--- src/rtl/if_pkg.sv ---
// rtl/if_pkg.sv - shared fetch-side constants and the {instn, pc} entry layout
package if_pkg;
  localparam int              XLEN      = 32;
  localparam logic [XLEN-1:0] RESET_PC  = 32'h0000_0000;
  localparam logic [XLEN-1:0] PC_STEP   = 32'd4;
  localparam int              BUF_DEPTH = 2;

  typedef struct packed {
    logic [XLEN-1:0] instn;
    logic [XLEN-1:0] pc;
  } fetch_entry_t;

  function automatic logic [XLEN-1:0] align_pc(input logic [XLEN-1:0] addr);
    return {addr[XLEN-1:2], 2'b00};
  endfunction
endpackage

--- src/rtl/if_fetch_buf.sv ---
// rtl/if_fetch_buf.sv - 2-entry fetch FIFO with flush; head is served straight from a register
module if_fetch_buf
  import if_pkg::*;
(
  input  logic         clk,
  input  logic         reset,
  input  logic         push,
  input  fetch_entry_t push_entry,
  input  logic         pop,
  input  logic         flush,
  output logic [1:0]   count,
  output logic         head_valid,
  output fetch_entry_t head
);
  fetch_entry_t ent1;

  // Upstream credit accounting guarantees no push lands on a full buffer without a pop.
  always_ff @(posedge clk or posedge reset) begin
    if (reset) begin
      count <= 2'd0;
      head  <= '0;
      ent1  <= '0;
    end else if (flush) begin
      count <= 2'd0;
    end else begin
      case ({push, pop})
        2'b11: begin
          if (count == 2'd2) begin
            head <= ent1;
            ent1 <= push_entry;
          end else begin
            head <= push_entry;
          end
        end
        2'b01: begin
          head  <= ent1;
          count <= count - 2'd1;
        end
        2'b10: begin
          if (count == 2'd0) begin
            head  <= push_entry;
            count <= 2'd1;
          end else if (count == 2'd1) begin
            ent1  <= push_entry;
            count <= 2'd2;
          end
        end
        default: ;
      endcase
    end
  end

  assign head_valid = (count != 2'd0);
endmodule

--- src/rtl/if_fetch_ctrl.sv ---
// rtl/if_fetch_ctrl.sv - PC owner: issues fetches under a 2-slot credit rule, tracks the in-flight word, handles redirects
module if_fetch_ctrl
  import if_pkg::*;
(
  input  logic            clk,
  input  logic            reset,
  output logic [XLEN-1:0] pc,
  output logic            pc_req,
  input  logic [XLEN-1:0] inp_instn,
  input  logic            branch_taken,
  input  logic [XLEN-1:0] branch_target,
  input  logic            id_ready,
  output logic            id_valid,
  output logic [XLEN-1:0] id_instn,
  output logic [XLEN-1:0] id_pc,
  output logic [XLEN-1:0] id_nextpc,
  output logic [31:0]     fetch_count
);
  logic [XLEN-1:0] pc_reg;
  logic [XLEN-1:0] inflight_pc;
  logic            inflight_v;
  logic [1:0]      buf_count;
  logic            pop;
  logic            push;
  logic [2:0]      slots_used;
  fetch_entry_t    head;
  fetch_entry_t    push_entry;

  assign pop        = id_valid & id_ready & ~branch_taken;
  assign push       = inflight_v & ~branch_taken;
  // Slots committed after this edge: buffered + returning word - leaving head.
  assign slots_used = {1'b0, buf_count} + {2'b00, inflight_v} - {2'b00, pop};
  assign pc_req     = ~reset & ~branch_taken & (slots_used <= 3'd1);
  assign pc         = pc_reg;

  assign push_entry = '{instn: inp_instn, pc: inflight_pc};
  assign id_instn   = head.instn;
  assign id_pc      = head.pc;
  assign id_nextpc  = head.pc + PC_STEP;

  always_ff @(posedge clk or posedge reset) begin
    if (reset) begin
      pc_reg      <= RESET_PC;
      inflight_v  <= 1'b0;
      inflight_pc <= '0;
    end else if (branch_taken) begin
      pc_reg     <= align_pc(branch_target);
      inflight_v <= 1'b0;
    end else begin
      inflight_v <= pc_req;
      if (pc_req) begin
        inflight_pc <= pc_reg;
        pc_reg      <= pc_reg + PC_STEP;
      end
    end
  end

  always_ff @(posedge clk or posedge reset) begin
    if (reset) begin
      fetch_count <= 32'd0;
    end else if (pop) begin
      fetch_count <= fetch_count + 32'd1;
    end
  end

  if_fetch_buf u_buf (
    .clk        (clk),
    .reset      (reset),
    .push       (push),
    .push_entry (push_entry),
    .pop        (pop),
    .flush      (branch_taken),
    .count      (buf_count),
    .head_valid (id_valid),
    .head       (head)
  );
endmodule
--- config.mk ---
export PLATFORM = ihp-sg13g2
export DESIGN_NAME = if_fetch_ctrl
export DESIGN_NICKNAME = d
export VERILOG_FILES = /design/src/rtl/if_pkg.sv /design/src/rtl/if_fetch_buf.sv /design/src/rtl/if_fetch_ctrl.sv
export SDC_FILE = /design/constraint.sdc
export NUM_CORES = 1
export LEC_CHECK = 0
export BUFFER_PORTS_ARGS = -buffer_cell sg13g2_buf_1
export CELL_PAD_IN_SITES_DETAIL_PLACEMENT = 1
export CELL_PAD_IN_SITES_GLOBAL_PLACEMENT = 1
export CORE_ASPECT_RATIO = 2
export CORE_MARGIN = 25
export CORE_UTILIZATION = 49
export DETAILED_ROUTE_END_ITERATION = 16
export PLACE_DENSITY = 0.95
export SETUP_SLACK_MARGIN = 0.4
export SYNTH_ARGS = -nofsm -noshare
export SYNTH_HDL_FRONTEND = slang
export SYNTH_SLANG_ARGS = --single-unit
--- constraint.sdc ---
create_clock -name clk -period 14.7 [get_ports clk]
set_input_delay 0.735 -clock clk [delete_from_list [all_inputs] [get_ports clk]]
set_output_delay 0.735 -clock clk [all_outputs]
set_load 0.02 [all_outputs]
--- ihp-sg13g2_excerpts/config.mk ---
# Some lines of ihp-sg13g2/config.mk
# A value set with ?= is a default, which the design's own settings replace.
export DONT_USE_CELLS += \
sg13g2_lgcp_1 \
sg13g2_sighold \
sg13g2_slgcp_1 \
sg13g2_dfrbp_2
export MIN_ROUTING_LAYER    ?= Metal2
export MAX_ROUTING_LAYER    ?= Metal5
--- ihp-sg13g2_excerpts/tech.lef ---
# Some lines of ihp-sg13g2/lef/sg13g2_tech.lef
LAYER Metal1
  TYPE ROUTING ;
  DIRECTION HORIZONTAL ;
  PITCH 0.42 ;
  WIDTH 0.16 ;
END Metal1
LAYER Metal2
  TYPE ROUTING ;
  DIRECTION VERTICAL ;
  PITCH 0.48 ;
  WIDTH 0.20 ;
END Metal2
LAYER Metal3
  TYPE ROUTING ;
  DIRECTION HORIZONTAL ;
  PITCH 0.42 ;
  WIDTH 0.20 ;
END Metal3
LAYER Metal4
  TYPE ROUTING ;
  DIRECTION VERTICAL ;
  PITCH 0.48 ;
  WIDTH 0.20 ;
END Metal4
LAYER Metal5
  TYPE ROUTING ;
  DIRECTION HORIZONTAL ;
  PITCH 0.42 ;
  WIDTH 0.20 ;
END Metal5
# Some lines of ihp-sg13g2/lef/sg13g2_stdcell.lef
SITE CoreSite
  CLASS CORE ;
  SIZE 0.48 BY 3.78 ;
END CoreSite
--- ihp-sg13g2_excerpts/setRC.tcl ---
# Some lines of ihp-sg13g2/setRC.tcl
# kohm/um and pF/um, for estimates until the routed wires are extracted.
set_layer_rc -layer Metal2 -resistance 2.53519E-03 -capacitance 1.69121E-04
set_layer_rc -layer Metal3 -resistance 1.54329E-03 -capacitance 1.82832E-04
set_layer_rc -layer Metal4 -resistance 6.31424E-04 -capacitance 1.66454E-04
set_layer_rc -layer Metal5 -resistance 6.84051E-04 -capacitance 8.57431E-05
set_wire_rc -signal -resistance 2.07259E-03 -capacitance 1.73072E-04
set_wire_rc -clock -resistance 2.48603E-03 -capacitance 1.44812E-04
--- ihp-sg13g2_excerpts/cells.lib ---
/* Parts of the Liberty data used for synthesis and timing (excerpt, values as in the source). It
   holds, for a selection of cell families, the type with the most instances after synthesis (run
   1). Some cells of the worst setup path after synthesis (run 1) are included. Some of that path's
   arcs have their delay table, with only the index points near the path's slews and loads.
   Everything else is left out. */
/* ihp-sg13g2/lib/sg13g2_stdcell_typ_1p20V_25C.lib */
library (sg13g2_stdcell_typ_1p20V_25C) {
  delay_model : table_lookup;
  capacitive_load_unit (1,pf);
  leakage_power_unit : "1pW";
  time_unit : "1ns";
  voltage_unit : "1V";
  nom_temperature : 25;
  nom_voltage : 1.2;
  operating_conditions (sg13g2_stdcell_typ_1p20V_25C) {
    process : 1;
    temperature : 25;
    voltage : 1.2;
  }
  lu_table_template (TIMING_DELAY_7x7ds1) {
    variable_1 : input_net_transition;
    variable_2 : total_output_net_capacitance;
  }
  cell (sg13g2_buf_1) {
    area : 7.2576;
    pin (X) {
      direction : "output";
      function : "A";
      max_capacitance : 0.3;
      timing () {
        related_pin : "A";
        timing_sense : positive_unate;
        timing_type : combinational;
        cell_fall (TIMING_DELAY_7x7ds1) {
          index_1 ("0.0186, 0.0966");
          index_2 ("0.001, 0.0234");
          values ( \
            "0.0526983, 0.107891", \
            "0.0854813, 0.142136" \
          );
        }
      }
    }
    pin (A) {
      direction : "input";
      capacitance : 0.00226339;
      rise_capacitance : 0.00229273;
      fall_capacitance : 0.00223405;
    }
  }
  cell (sg13g2_buf_2) {
    area : 9.072;
    pin (X) {
      direction : "output";
      function : "A";
      max_capacitance : 0.6;
      timing () {
        related_pin : "A";
        timing_sense : positive_unate;
        timing_type : combinational;
        cell_rise (TIMING_DELAY_7x7ds1) {
          index_1 ("0.0186, 0.0966");
          index_2 ("0.0468, 0.078");
          values ( \
            "0.126202, 0.169967", \
            "0.164723, 0.20844" \
          );
        }
        cell_fall (TIMING_DELAY_7x7ds1) {
          index_1 ("0.174, 0.3294, 0.6408");
          index_2 ("0.001, 0.0468");
          values ( \
            "0.121182, 0.185907", \
            "0.154834, 0.224317", \
            "0.200369, 0.278554" \
          );
        }
      }
    }
    pin (A) {
      direction : "input";
      capacitance : 0.00261926;
      rise_capacitance : 0.002663;
      fall_capacitance : 0.00257552;
    }
  }
  cell (sg13g2_dfrbpq_1) {
    area : 48.9888;
    cell_leakage_power : 510.516;
    pin (Q) {
      direction : "output";
      function : "IQ";
      max_capacitance : 0.3;
    }
    pin (CLK) {
      direction : "input";
      capacitance : 0.00276968;
      rise_capacitance : 0.00296935;
      fall_capacitance : 0.00253673;
    }
    pin (D) {
      direction : "input";
      capacitance : 0.00141962;
      rise_capacitance : 0.00140953;
      fall_capacitance : 0.00142972;
    }
    pin (RESET_B) {
      direction : "input";
      capacitance : 0.00508666;
      rise_capacitance : 0.00509659;
      fall_capacitance : 0.00507838;
    }
    ff (IQ,IQN) {
      clear : "RESET_B'";
      clocked_on : "CLK";
      next_state : "D";
    }
  }
  cell (sg13g2_inv_1) {
    area : 5.4432;
    pin (Y) {
      direction : "output";
      function : "!(A)";
      max_capacitance : 0.3;
      timing () {
        related_pin : "A";
        timing_sense : negative_unate;
        timing_type : combinational;
        cell_rise (TIMING_DELAY_7x7ds1) {
          index_1 ("0.0186, 0.0966");
          index_2 ("0.001, 0.0234, 0.039, 0.0648, 0.108, 0.18, 0.3");
          values ( \
            "0.0205647, 0.0848969, 0.128137, 0.199515, 0.318905, 0.518173, 0.849492", \
            "0.0398334, 0.127379, 0.172342, 0.243951, 0.363448, 0.563548, 0.894211" \
          );
        }
      }
    }
    pin (A) {
      direction : "input";
      capacitance : 0.00286745;
      rise_capacitance : 0.0029192;
      fall_capacitance : 0.00281571;
    }
  }
  cell (sg13g2_mux2_1) {
    area : 18.144;
    cell_leakage_power : 246.339;
    pin (X) {
      direction : "output";
      function : "(!S*A0)+(S*A1)";
      max_capacitance : 0.3;
    }
    pin (A0) {
      direction : "input";
      capacitance : 0.00278055;
      rise_capacitance : 0.00282301;
      fall_capacitance : 0.00273808;
    }
    pin (A1) {
      direction : "input";
      capacitance : 0.00288461;
      rise_capacitance : 0.0029269;
      fall_capacitance : 0.00284232;
    }
    pin (S) {
      direction : "input";
      capacitance : 0.00505031;
      rise_capacitance : 0.00509659;
      fall_capacitance : 0.00500403;
    }
  }
  cell (sg13g2_nand4_1) {
    area : 10.8864;
    pin (Y) {
      direction : "output";
      function : "!(A*B*C*D)";
      max_capacitance : 0.3;
      timing () {
        related_pin : "B";
        timing_sense : negative_unate;
        timing_type : combinational;
        cell_fall (TIMING_DELAY_7x7ds1) {
          index_1 ("1.263, 2.5074");
          index_2 ("0.001, 0.0234");
          values ( \
            "0.235331, 0.597597", \
            "0.322433, 0.80121" \
          );
        }
      }
    }
    pin (A) {
      direction : "input";
      capacitance : 0.00287103;
      rise_capacitance : 0.00290247;
      fall_capacitance : 0.00283958;
    }
    pin (B) {
      direction : "input";
      capacitance : 0.00301034;
      rise_capacitance : 0.00310698;
      fall_capacitance : 0.00291369;
    }
    pin (C) {
      direction : "input";
      capacitance : 0.00302907;
      rise_capacitance : 0.00313842;
      fall_capacitance : 0.00291972;
    }
    pin (D) {
      direction : "input";
      capacitance : 0.00299934;
      rise_capacitance : 0.00312127;
      fall_capacitance : 0.00287742;
    }
  }
  cell (sg13g2_xnor2_1) {
    area : 14.5152;
    cell_leakage_power : 194.767;
    pin (Y) {
      direction : "output";
      function : "!(A^B)";
      max_capacitance : 0.3;
    }
    pin (A) {
      direction : "input";
      capacitance : 0.00562179;
      rise_capacitance : 0.00565498;
      fall_capacitance : 0.0055886;
    }
    pin (B) {
      direction : "input";
      capacitance : 0.00508831;
      rise_capacitance : 0.00510961;
      fall_capacitance : 0.00506701;
    }
  }
}
=== The excerpt's cells in the synthesized netlist (run 1) ===
{| class="wikitable"
|+ Cells by type
! library cell !! number !! total area (um^2)
|-
| dfrbpq_1 || 219 || 10728.5
|-
| mux2_1 || 216 || 3919.1
|-
| xnor2_1 || 66 || 958.0
|-
| buf_1 || 53 || 384.7
|-
| nand4_1 || 31 || 337.5
|-
| inv_1 || 17 || 92.5
|-
| buf_2 || 10 || 90.7
|-
| other types (26) || 262 || 2670.7
|-
| all cells || 874 || 19181.7
|}

=== Cell delays on the worst setup path before layout (run 1) ===
Ideal clock, no wire load.

* Path kind: input-to-output
* Input arrival: 0.7350 ns

{| class="wikitable"
|+ Arcs
! library cell !! pins !! transitions !! input slew (ns) !! fanout !! load capacitance (pF) !! arc delay (ns) !! arrival at the output (ns)
|-
| buf_1 || A -> X || fall -> fall || 0.0000 || 6 || 0.0171 || 0.0844 || 0.8194
|-
| inv_1 || A -> Y || fall -> rise || 0.0612 || 222 || 1.1253 || 3.1500 || 3.9694
|-
| nand4_1 || B -> Y || rise -> fall || 4.5224 || 1 || 0.0026 || 0.5104 || 4.4798
|-
| buf_2 || A -> X || fall -> fall || 0.4688 || 8 || 0.0233 || 0.2110 || 4.6908
|-
| inv_1 || A -> Y || fall -> rise || 0.0626 || 3 || 0.0080 || 0.0556 || 4.7463
|-
| buf_2 || A -> X || rise -> rise || 0.0483 || 11 || 0.0673 || 0.1696 || 4.9159
|}

* Arrival time: 4.9159 ns
* Data required time: 13.9650 ns
* Slack: 9.0491 ns

==> results of run 1 <==
[stage by stage]
| step | instance area (um2) | hold slack [ns] | setup WS [ns] | power, W | util [%] |
|---|---|---|---|---|---|
| 2_1_floorplan | 19220 | 0.2722 | 9.049 | 0.001245 | - |
| 3_3_place_gp | 20730 | 0.2694 | 11.74 | 0.001337 | 53.96 |
| 3_5_place_dp | 20730 | 0.2746 | 11.71 | 0.001355 | 53.96 |
| 4_1_cts | 22160 | 0.3035 | 11.69 | 0.001835 | 57.69 |
| 5_1_grt | 22160 | 0.3190 | 11.56 | 0.001885 | 57.69 |
| 6_report | 22160 | 0.2979 | 11.75 | 0.001821 | 57.69 |
[worst min-delay path by stage]
stage | endpoint | slack [ns] | cells past startpoint
3_5_place_dp | fetch_count[31]$_DFFE_PP0P_ | 0.27 | 1
4_1_cts | fetch_count[31]$_DFFE_PP0P_ | 0.30 | 1
2_1_floorplan | inflight_pc[14]$_DFFE_PP0P_ | 0.27 | 2
3_3_place_gp | fetch_count[31]$_DFFE_PP0P_ | 0.27 | 1
5_1_grt | fetch_count[31]$_DFFE_PP0P_ | 0.32 | 1
6_report | fetch_count[3]$_DFFE_PP0P_ | 0.30 | 1
[power by group through the flow]
stage | Sequential, W | Combinational [W] | Clock [W]
after floorplan | 0.00108 | 0.000162 | 0
after global placement | 0.00105 | 0.000282 | 0
after detailed placement | 0.00106 | 0.000292 | 0
after CTS | 0.00106 | 0.000297 | 0.000481
after global routing | 0.00107 | 0.000314 | 0.000501
final | 0.00105 | 0.000289 | 0.000477
[placed cells by master, fill, tap and decap left out, drive strengths merged, types with 17 or more instances in the layout]
master / Yosys / final
nand2: 61 / 61
nand4: 31 / 31
nor4: 18 / 18
xnor2: 66 / 66
dfrbpq: 219 / 219
nand3: 34 / 34
mux2: 217 / 217
o21ai: 36 / 36
buf: 76 / 341
inv: 17 / 17
[kinds of logic after synthesis]
kind of cell / Yosys count / synth area share, %
DFF: 219 / 55.93
and+or+nand+nor: 219 / 11.01
muxes: 217 / 20.54
buffers and inverters: 93 / 4.228
xor gates and xnor gates: 80 / 6.054
AOI/OAI and AO/OA: 45 / 2.203
other: 1 / 0.03784
[critical path: cells and delay by family]
family                 cells  cell delay, ns
AND/OR/NAND/NOR            2            0.60
AO/OA/AOI/OAI              1            0.15
buffers and inverters      3            0.72
[layout make-up]
type | count | share of cell area (%)
inverters | 17 | 0.4176
flip-flops and latches | 219 | 48.41
multi-input cells | 561 | 34.45
repair buffers | 307 | 10.05
tie cells | 6 | 0.1965
clock buffers | 34 | 6.468
[layer usage]
metal,vias to the layer above,share of wire [%],global-route usage (%)
Metal3,145,42,12.25
Metal4,0,2.4,0
Metal5,-,0,0
Metal2,3537,55,22.74
Metal1,3785,-,-
[cells in the mapped netlist]
library cell / instances / area share [%]
nor3_1: 6 / 0.28
buf_1: 53 / 2.0
a22oi_1: 3 / 0.17
and2_1: 11 / 0.52
inv_1: 17 / 0.48
nor4_2: 2 / 0.23
xor2_1: 14 / 1.1
nand3_1: 34 / 1.6
nor4_1: 16 / 0.91
xnor2_1: 66 / 5.0
nand3b_1: 1 / 0.066
nor3_2: 2 / 0.17
tielo: 1 / 0.038
a21oi_1: 4 / 0.19
dfrbpq_1: 219 / 56
mux2_2: 1 / 0.10
buf_8: 6 / 0.74
or3_1: 1 / 0.066
nor2b_1: 11 / 0.52
nor2_1: 11 / 0.42
buf_2: 10 / 0.47
nand4_1: 31 / 1.8
mux2_1: 216 / 20
and4_1: 11 / 0.83
buf_4: 7 / 0.53
or2_1: 4 / 0.19
o21ai_1: 36 / 1.7
a221oi_1: 1 / 0.076
a21o_1: 1 / 0.066
nand2b_1: 4 / 0.19
or4_1: 9 / 0.68
nand2_1: 61 / 2.3
and3_1: 4 / 0.26
==> run metrics, run 1 <==
status=finished clean; via count=7467; hold path startpoint=fetch_count[3]$_DFFE_PP0P_; Row Count=73; cts hold-fix bufs=0; post-CTS setup buffers=0; n_taps=0; Die H=329.8 um; crit path time final=2.949 ns; endpoints failing setup=0; I/O Pins=230; Worst R2R Setup Slack=12.48 ns; clock root buffer=buf_8; Avg Cell Area, Syn=21.95 um2; DR pass1 iterations=5; switching part of the total=22.21%; Final #Nets=1213; grt ovf=0; 1st-iter DRT viols=378; NetSw=0.0004046 W; Worst-path clk slew=0.03 ns; initial antenna violation count=0; H-tree depth=2; power share of the clock group=26.2%; Metal3 wire len=17.07 mm; mapped cell area=0.01918 mm2; Antenna Violating Nets Remaining=0; CTS Buffer Depth=3; final WL=40.50 mm; CP Capture Type=output port; CP Launch Type=primary input; routed vias/inst=6.527; Clock Skews=0.006295 ns; number of global-route vias before repair=7908; Int Pwr=0.001416 W; Layout area overhead=15.53%; kind of critical path=in -> out; Slowest Stage Delay on Critical Path=0.47 ns; synth warn=1; core area=0.03841 mm2; Max IR drop VDD=1.712 mV; dpl cells=1110; gpl congestion=0.5636; Worst EP arrival=2.21 ns; Distinct cells, synth=33; most frequent CP cell=buf_1; worst-path cell with the longest stage delay=nand4_1; multi-input logic area=0.007635 mm2; Mapped Cells=874; largest net degree at the start of global routing=9; hold crit path type=reg -> reg; Clock Sink Count=219; first-pass GRT wire length=60.65 mm; # fillers=2294; RSZ-0062 raised after global routing=no; wire per inst=35.40 um; PwrDens=82.19 mW/mm2; worst skew pair latency=0.30 ns; Final Non-Filler Cells=1144; Seq pwr share=57.9%; DRC Markers=0; Slew HR=78.41%; Logic pwr share=15.9%; period utilization=20.06%; Final Hold Fails=0; Final HPWL DP=31.79 mm; Slew Limit Fails=0; gr usage total=8.451%; CP Capture Point=pc_req; Worst Path Max Fanout=8; die area=0.06263 mm2; Critical R2R Launch=u_buf.count[1]$_DFFE_PP0P_; Worst Path Required=13.97 ns; max_cap viols=0; wire length on Metal4=955 um; cell chain of the critical path=buf_1 -> nand2b_1 -> a21o_1 -> nand4_1 -> inv_1 -> buf_1; CTS Buf Count=33; leakage=1060 nW; Least-Margin Pin Slew=0.5413 ns; share of cells above drive strength 1=3.409%; Seq/Total Area, Yosys=55.93%; TNS Setup=0 ns; n_diodes=0; Buffers on Ports=221; FF-to-FF path depth=8; maximum clock frequency=339.1 MHz; largest registers=u_buf.ent1 (62), u_buf.head (62), fetch_count (32); post-cts resize count=0; die width=189.9 um; Critical R2R Capture=pc[27]$_DFFE_PP0P_; CTS tree=done; Metal2 wire length=22.47 mm; Sequential Area=0.01073 mm2; max-fanout violation count=0; post-synthesis register bit count=219; Starting Density=49.94%; Crit. Startpoint=id_ready
(Power assumes the default switching activity.)
==> inputs of run 2 (changes only) <==
--- a/config.mk
+++ b/config.mk
@@ -5,14 +5,15 @@
 export SDC_FILE = /design/constraint.sdc
 export NUM_CORES = 1
 export LEC_CHECK = 0
+export ABC_AREA = 1
 export BUFFER_PORTS_ARGS = -buffer_cell sg13g2_buf_1
 export CELL_PAD_IN_SITES_DETAIL_PLACEMENT = 1
 export CELL_PAD_IN_SITES_GLOBAL_PLACEMENT = 1
 export CORE_ASPECT_RATIO = 2
 export CORE_MARGIN = 25
-export CORE_UTILIZATION = 49
+export CORE_UTILIZATION = 39
 export DETAILED_ROUTE_END_ITERATION = 16
-export PLACE_DENSITY = 0.95
+export PLACE_DENSITY = 0.88
 export SETUP_SLACK_MARGIN = 0.4
 export SYNTH_ARGS = -nofsm -noshare
 export SYNTH_HDL_FRONTEND = slang
==> constraint.sdc (replaced) <==
create_clock -name clk -period 2.7 [get_ports clk]
set_input_delay 0.135 -clock clk [delete_from_list [all_inputs] [get_ports clk]]
set_output_delay 0.135 -clock clk [all_outputs]
set_load 0.02 [all_outputs]
==> run 2 against run 1 <==
Against the previous run: the flow now finishes with violations (setup timing); sequential power rose to 6.3 times the previous value; setup slack got worse by 12 ns; utilization fell by 7.6 points; synthesized area fell by 2.7%; clock-buffer cell count did not move; critical path depth rose by 28; via count rose by 29%; largest power group unchanged.
==> run metrics, run 2 <==
Int Pwr=0.008928 W (+530%); initial antenna violation count=0 (unchanged); share of cells above drive strength 1=9.791% (+6.4 points); cts hold-fix bufs=0 (unchanged); hold crit path type=in -> reg; worst-path cell with the longest stage delay=dfrbpq_2; mapped cell area=0.01867 mm2 (-2.7%); I/O Pins=230 (unchanged); Starting Density=39.58% (-10 points); Final HPWL DP=33.78 mm (+6.3%); most frequent cells in the layout=431 x buf_1, 207 x dfrbpq_1, 176 x o21ai_1; Metal3 wire len=19.92 mm (+17%); largest net degree at the start of global routing=9 (unchanged); Layout area overhead=26.57%; largest registers=u_buf.ent1 (62), u_buf.head (62), fetch_count (32); Die H=359.4 um (+9.0%); period utilization=108.8%; Mapped Cells=1164 (+33%); clock root buffer=buf_16; # fillers=3263 (+42%); n_diodes=0 (unchanged); kind of critical path=reg -> out; max-fanout violation count=0 (unchanged); die area=0.07358 mm2 (+17%); first-pass GRT wire length=71.27 mm (+18%); Antenna Violating Nets Remaining=0 (unchanged); CP Launch Type=flop; synth warn=1 (unchanged); Seq pwr share=53.1% (-4.8 points); hold path startpoint=branch_target[2]; cell taking the most area after synthesis=dfrbpq_1; n_taps=0 (unchanged); failing checks=setup timing; via count=9620 (+29%); Critical R2R Launch=pc[2]$_DFFE_PP0P_; NetSw=0.003479 W (+760%); Overall Power=0.01241 W (+580%); CTS Buf Count=33 (unchanged); wire length on Metal4=984 um (+3.0%); gpl congestion=0.5598 (-0.67%); Slowest Stage Delay on Critical Path=0.19 ns (-0.28 ns); Worst R2R Setup Slack=0.11 ns (-12.37 ns); Synth area leaders=dfrbpq_1 57%, o21ai_1 8.6%, nor2_1 6.2%, nand2_1 6.0%, a21oi_1 4.0%; Distinct cells, synth=23 (-30%); Worst Path Required=2.57 ns (-11.40 ns); placed cell area=0.02085 mm2 (+0.60%); crit path time final=2.938 ns; PwrDens=525.1 mW/mm2 (+540%); number of global-route vias before repair=9927 (+26%); 1st-iter DRT viols=430 (+14%); CTS Buffer Depth=3 (unchanged); Slew HR=88.04% (+9.6 points); Worst-path clk slew=0.02 ns (about the same); Synth top cells by count=219 x dfrbpq_1, 176 x o21ai_1, 160 x nor2_1; Avg Cell Area, Syn=16.04 um2 (-27%); Worst Hold Endpoint=pc[2]$_DFFE_PP0P_; Max IR drop VDD=5.092 mV (+200%); leakage=1440 nW (+36%); power share of the clock group=22.5% (-3.7 points); Buffers on Ports=221 (unchanged); Final #Nets=1693 (+40%); Critical R2R Capture=pc[5]$_DFFE_PP0P_; die width=204.7 um (+7.8%); H-tree depth=2 (unchanged); Yosys top cell area share=57.47% (+1.5 points); Slew Limit Fails=0 (unchanged); DRC Markers=0 (unchanged); endpoints failing setup=4 (+4); Metal2 wire length=26.65 mm (+19%); worst skew pair latency=0.25 ns (-0.05 ns); top_reg_cell synth=dfrbpq_1; Row Count=81 (+11%); FF-to-FF path depth=35 (+27); Worst Path Max Fanout=2 (-6); CP Capture Type=output port; post-synthesis register bit count=219 (unchanged); wire per inst=29.29 um (-17%); top-count cell post-synth=dfrbpq_1; Worst EP arrival=2.80 ns (+0.59 ns); grt ovf=0 (unchanged); Clock Skews=0.004794 ns (-0.001501 ns); dpl ws=0.002473 ns (-11.70 ns); Logic pwr share=24.4% (+8.5 points); Final Hold Fails=0 (unchanged); routed vias/inst=5.924 (-9.2%); RSZ-0062 raised after global routing=yes; gr usage total=8.298% (-0.15 points); final WL=47.56 mm (+17%); core area=0.04718 mm2 (+23%); Final Instance Area=0.02363 mm2 (+6.6%); commonest non-fill, non-tap cell in the layout=buf_1; DR pass1 iterations=4 (-1); most frequent CP cell=buf_1; Clock Sink Count=219 (unchanged); Least-Margin Pin Slew=0.2999 ns (-0.2415 ns); max_cap viols=0 (unchanged); CTS tree=done; status=finished with violations; worst hold path depth=3 (+2); switching part of the total=28.04% (+5.8 points); Seq/Total Area, Yosys=57.47% (+1.5 points); final setup margin=-0.2379 ns (-11.99 ns); maximum clock frequency=340.4 MHz
run 2: cell count changes after synthesis, sizes merged, moves of 79 or more:
cell / change
mux2: -217
nor2: +149
o21ai: +140
inv: +109
nand2: +101
a21oi: +79
run 2: power groups by stage:
stage / Sequential [W] / Combinational, W / Clock (W)
6_report: 0.00659 / 0.00303 / 0.00279
5_1_grt: 0.00670 / 0.00338 / 0.00293
4_1_cts: 0.00658 / 0.00297 / 0.00281
3_5_place_dp: 0.00662 / 0.00283 / 0
3_3_place_gp: 0.00656 / 0.00273 / 0
2_1_floorplan: 0.00680 / 0.00150 / 0
run 2: cell type report:
class / count / area [um2] / share of cell area, %
clock buffer: 34 / 1542 / 6.526
inverter: 126 / 696.7 / 2.948
multi-input combinational: 750 / 6866 / 29.05
sequential: 219 / 10750 / 45.49
timing repair buffer: 489 / 3732 / 15.79
tie: 6 / 43.55 / 0.1843
run 2: kinds of logic after synthesis:
family	share of synthesized area [%]
other	0.03887
DFF	57.47
xor gates and xnor gates	4.509
AOI/OAI and AO/OA	14.05
buffers and inverters	6.317
and+or+nand+nor	17.62
run 2: metrics by stage:
stage	TNS [ns]	cells	hold slack (ns)	util, %
floorplan	0	1169	0.2491	-
global placement	0	1456	0.2733	44.20
detailed placement	0	1456	0.2714	44.20
CTS	-0.1963	1598	0.03523	49.33
global route	-2.251	1624	0.03848	50.09
finish	-0.5135	1624	0.06631	50.09
run 2: per-layer routing:
| layer | track usage (%) | part of all wire [%] | vias up |
|---|---|---|---|
| Metal1 | - | - | 4871 |
| Metal2 | 22.10 | 56 | 4579 |
| Metal3 | 12.11 | 42 | 170 |
| Metal4 | 0.08994 | 2.1 | 0 |
| Metal5 | 0 | 0 | - |
run 2: worst max path at each step:
| stage | startpoint | to |
|---|---|---|
| after detailed placement | u_buf.head[2]$_DFFE_PP0P_ | id_nextpc[29] |
| after CTS | u_buf.head[3]$_DFFE_PP0P_ | id_nextpc[31] |
| final | u_buf.head[2]$_DFFE_PP0P_ | id_nextpc[10] |
| after global placement | u_buf.head[2]$_DFFE_PP0P_ | id_nextpc[29] |
| after global routing | u_buf.head[2]$_DFFE_PP0P_ | id_nextpc[10] |
| after floorplan | u_buf.head[2]$_DFFE_PP0P_ | id_nextpc[30] |
run 2: timing repair:
action,in CTS,in global routing
pin swaps,30,41
resized for setup,30,50
setup buffers,108,26
endpoints found under the setup margin,24,34
cloned,0,0
run 2: worst max-delay path: cells and delay by family, from the launching register on:
kind                      cells  cell delay [ns]
xor gates and xnor gates      1             0.09
DFF                           1             0.19
buffers and inverters        26             1.81
and+or+nand+nor               7             0.46
==> inputs of run 3 (changes only) <==
--- a/config.mk
+++ b/config.mk
@@ -6,7 +6,7 @@
 export NUM_CORES = 1
 export LEC_CHECK = 0
 export ABC_AREA = 1
-export BUFFER_PORTS_ARGS = -buffer_cell sg13g2_buf_1
+export BUFFER_PORTS_ARGS = -buffer_cell sg13g2_buf_2
 export CELL_PAD_IN_SITES_DETAIL_PLACEMENT = 1
 export CELL_PAD_IN_SITES_GLOBAL_PLACEMENT = 1
 export CORE_ASPECT_RATIO = 2
==> run 3 against run 2 <==
Against the previous run: the run still ends with setup timing unresolved; clock power up 1%; critical endpoint is now id_nextpc[15]; global-route usage up 1.1 points; sequential share of layout area is 3.0 points lower; combinational power rose by 12%; power rose by 3.4%.
==> run metrics, run 3 (synthesis results as in run 2) <==
status=finished with violations; failing checks=setup timing; routed vias/inst=6.173 (+4.2%); gpl congestion=0.5565 (-0.59%); crit path time final=3.173 ns (+0.2350 ns); Worst Path Required=2.57 ns (about the same); Clock Skews=0.01071 ns (+0.005920 ns); commonest non-fill, non-tap cell in the layout=buf_2; largest net degree at the start of global routing=9 (unchanged); initial antenna violation count=0 (unchanged); Buf/Inv on CP=23 (-12%); endpoints failing setup=14 (+10); maximum clock frequency=315.2 MHz (-7.4%); CTS tree=done; TNS Setup=-2.769 ns (-2.255 ns); hold crit path type=in -> reg; via count=10680 (+11%); Final #Nets=1799 (+6.3%); Final HPWL DP=33.73 mm (-0.17%); Starting Density=39.58% (unchanged); leakage=1356 nW (-5.8%); Worst-path clk slew=0.03 ns (about the same); worst hold path depth=3 (unchanged); wire per inst=32.79 um (+12%); gr usage total=9.414% (+1.1 points); CP Capture Type=output port; Max IR drop VDD=7.964 mV (+56%); most frequent cells in the layout=301 x buf_2, 264 x buf_1, 207 x dfrbpq_1; max_cap viols=0 (unchanged); Top delay family on crit path=buffers and inverters; CP Launch Type=flop; hold_ws=0.08019 ns (+0.01388 ns); CTS Buffer Depth=3 (unchanged); first-pass GRT wire length=79.40 mm (+11%); share of cells above drive strength 1=25.43% (+16 points); DRC Markers=0 (unchanged); Row Count=81 (unchanged); n_taps=0 (unchanged); die width=204.7 um (unchanged); worst-path cell with the longest stage delay=dfrbpq_2; Layout area overhead=35.42%; Worst EP arrival=3.04 ns (+0.24 ns); Overall Power=0.01283 W (+3.4%); PwrDens=507.4 mW/mm2 (-3.4%); CTS Buf Count=33 (unchanged); Antenna Violating Nets Remaining=0 (unchanged); max-fanout violation count=0 (unchanged); critical path depth=33 (-2.9%); most frequent CP cell=buf_1; Worst Path Max Fanout=4 (+2); Slew HR=87.75% (-0.29 points); final setup margin=-0.4729 ns (-0.2350 ns); Least-Margin Pin Slew=0.3072 ns (+0.007296 ns); number of global-route vias before repair=10460 (+5.4%); # fillers=3220 (-1.3%); Clock Sink Count=219 (unchanged); DR pass1 iterations=5 (+1); Slowest Stage Delay on Critical Path=0.19 ns (about the same); worst skew pair latency=0.25 ns (about the same); final WL=56.73 mm (+19%); Final Hold Fails=0 (unchanged); Slew Limit Fails=0 (unchanged); H-tree depth=2 (unchanged); period utilization=117.5% (+8.7 points); 1st-iter DRT viols=717 (+67%); Die H=359.4 um (unchanged); core area=0.04718 mm2 (unchanged); kind of critical path=reg -> out; I/O Pins=230 (unchanged); FF-to-FF path depth=30 (-14%); clock root buffer=buf_16; grt ovf=0 (unchanged); Buffers on Ports=221 (unchanged); RSZ-0062 raised after global routing=yes; largest registers=u_buf.ent1 (62), u_buf.head (62), fetch_count (32); die area=0.07358 mm2 (unchanged); n_diodes=0 (unchanged)
-- run 3: changes by cell type in the layout (fill, tap and decap cells not counted), sizes merged --
cell | previous run | this run
buf | 523 | 629
-- run 3: worst paths after layout --
kind,startpoint,end,slack (ns)
worst max register to register,fetch_count[0]$_DFFE_PP0P_,fetch_count[11]$_DFFE_PP0P_,-0.12
worst min-delay path,inp_instn[20],u_buf.ent1[52]$_DFFE_PP0P_,0.08
worst max-delay path,u_buf.head[4]$_DFFE_PP0P_,id_nextpc[15],-0.47
max in group asynchronous,reset,u_buf.head[34]$_DFFE_PP0P_,1.32
worst min register to register,inflight_pc[30]$_DFFE_PP0P_,inflight_pc[30]$_DFFE_PP0P_,0.29
min in group asynchronous,reset,fetch_count[29]$_DFFE_PP0P_,0.12
-- run 3: report_power, final --
part | internal [W] | switching, W
Sequential | 0.00604 | 0.000568
Combinational | 0.00130 | 0.00209
Clock | 0.00183 | 0.00100
Total | 0.00918 | 0.00365
-- run 3: cell type report --
class                   instances  area (um2)  area share, %
tie cells                       6       43.55         0.1722
flip-flops and latches        219       10750          42.52
clock buffers                  34        1542          6.100
inverters                     126       700.4          2.770
repair buffers                595        5345          21.14
multi-input cells             750        6902          27.30
-- run 3: worst min-delay path: cells and delay by family --
kind / cells / cell delay (ns)
AO/OA/AOI/OAI: 1 / 0.06
buffers and inverters: 2 / 0.10
-- run 3: what timing repair did --
item	in CTS	in global routing
setup buffers	209	30
resized for setup	24	136
hold buffers	0	0
endpoints found under the setup margin	27	45
pin swaps	35	39
-- run 3: layer usage --
layer   share of wire [%]  wire length [um]  GRT usage, %  vias up
Metal5             0.0018                 1             0        -
Metal4                6.2              3545         1.103        2
Metal3                 39             21950         12.79      403
Metal2                 55             31230         25.28     5192
Metal1                  -                 -             -     5082
-- run 3: stage by stage --
step	area (um2)	util, %	worst slack [ns]	cells
after floorplan	18750	-	0.09797	1169
after global placement	21260	45.06	0.03541	1457
after detailed placement	21260	45.06	-0.04674	1457
after CTS	24400	51.73	-0.1114	1700
after global routing	25280	53.59	-0.6583	1730
final	25280	53.59	-0.4729	1730
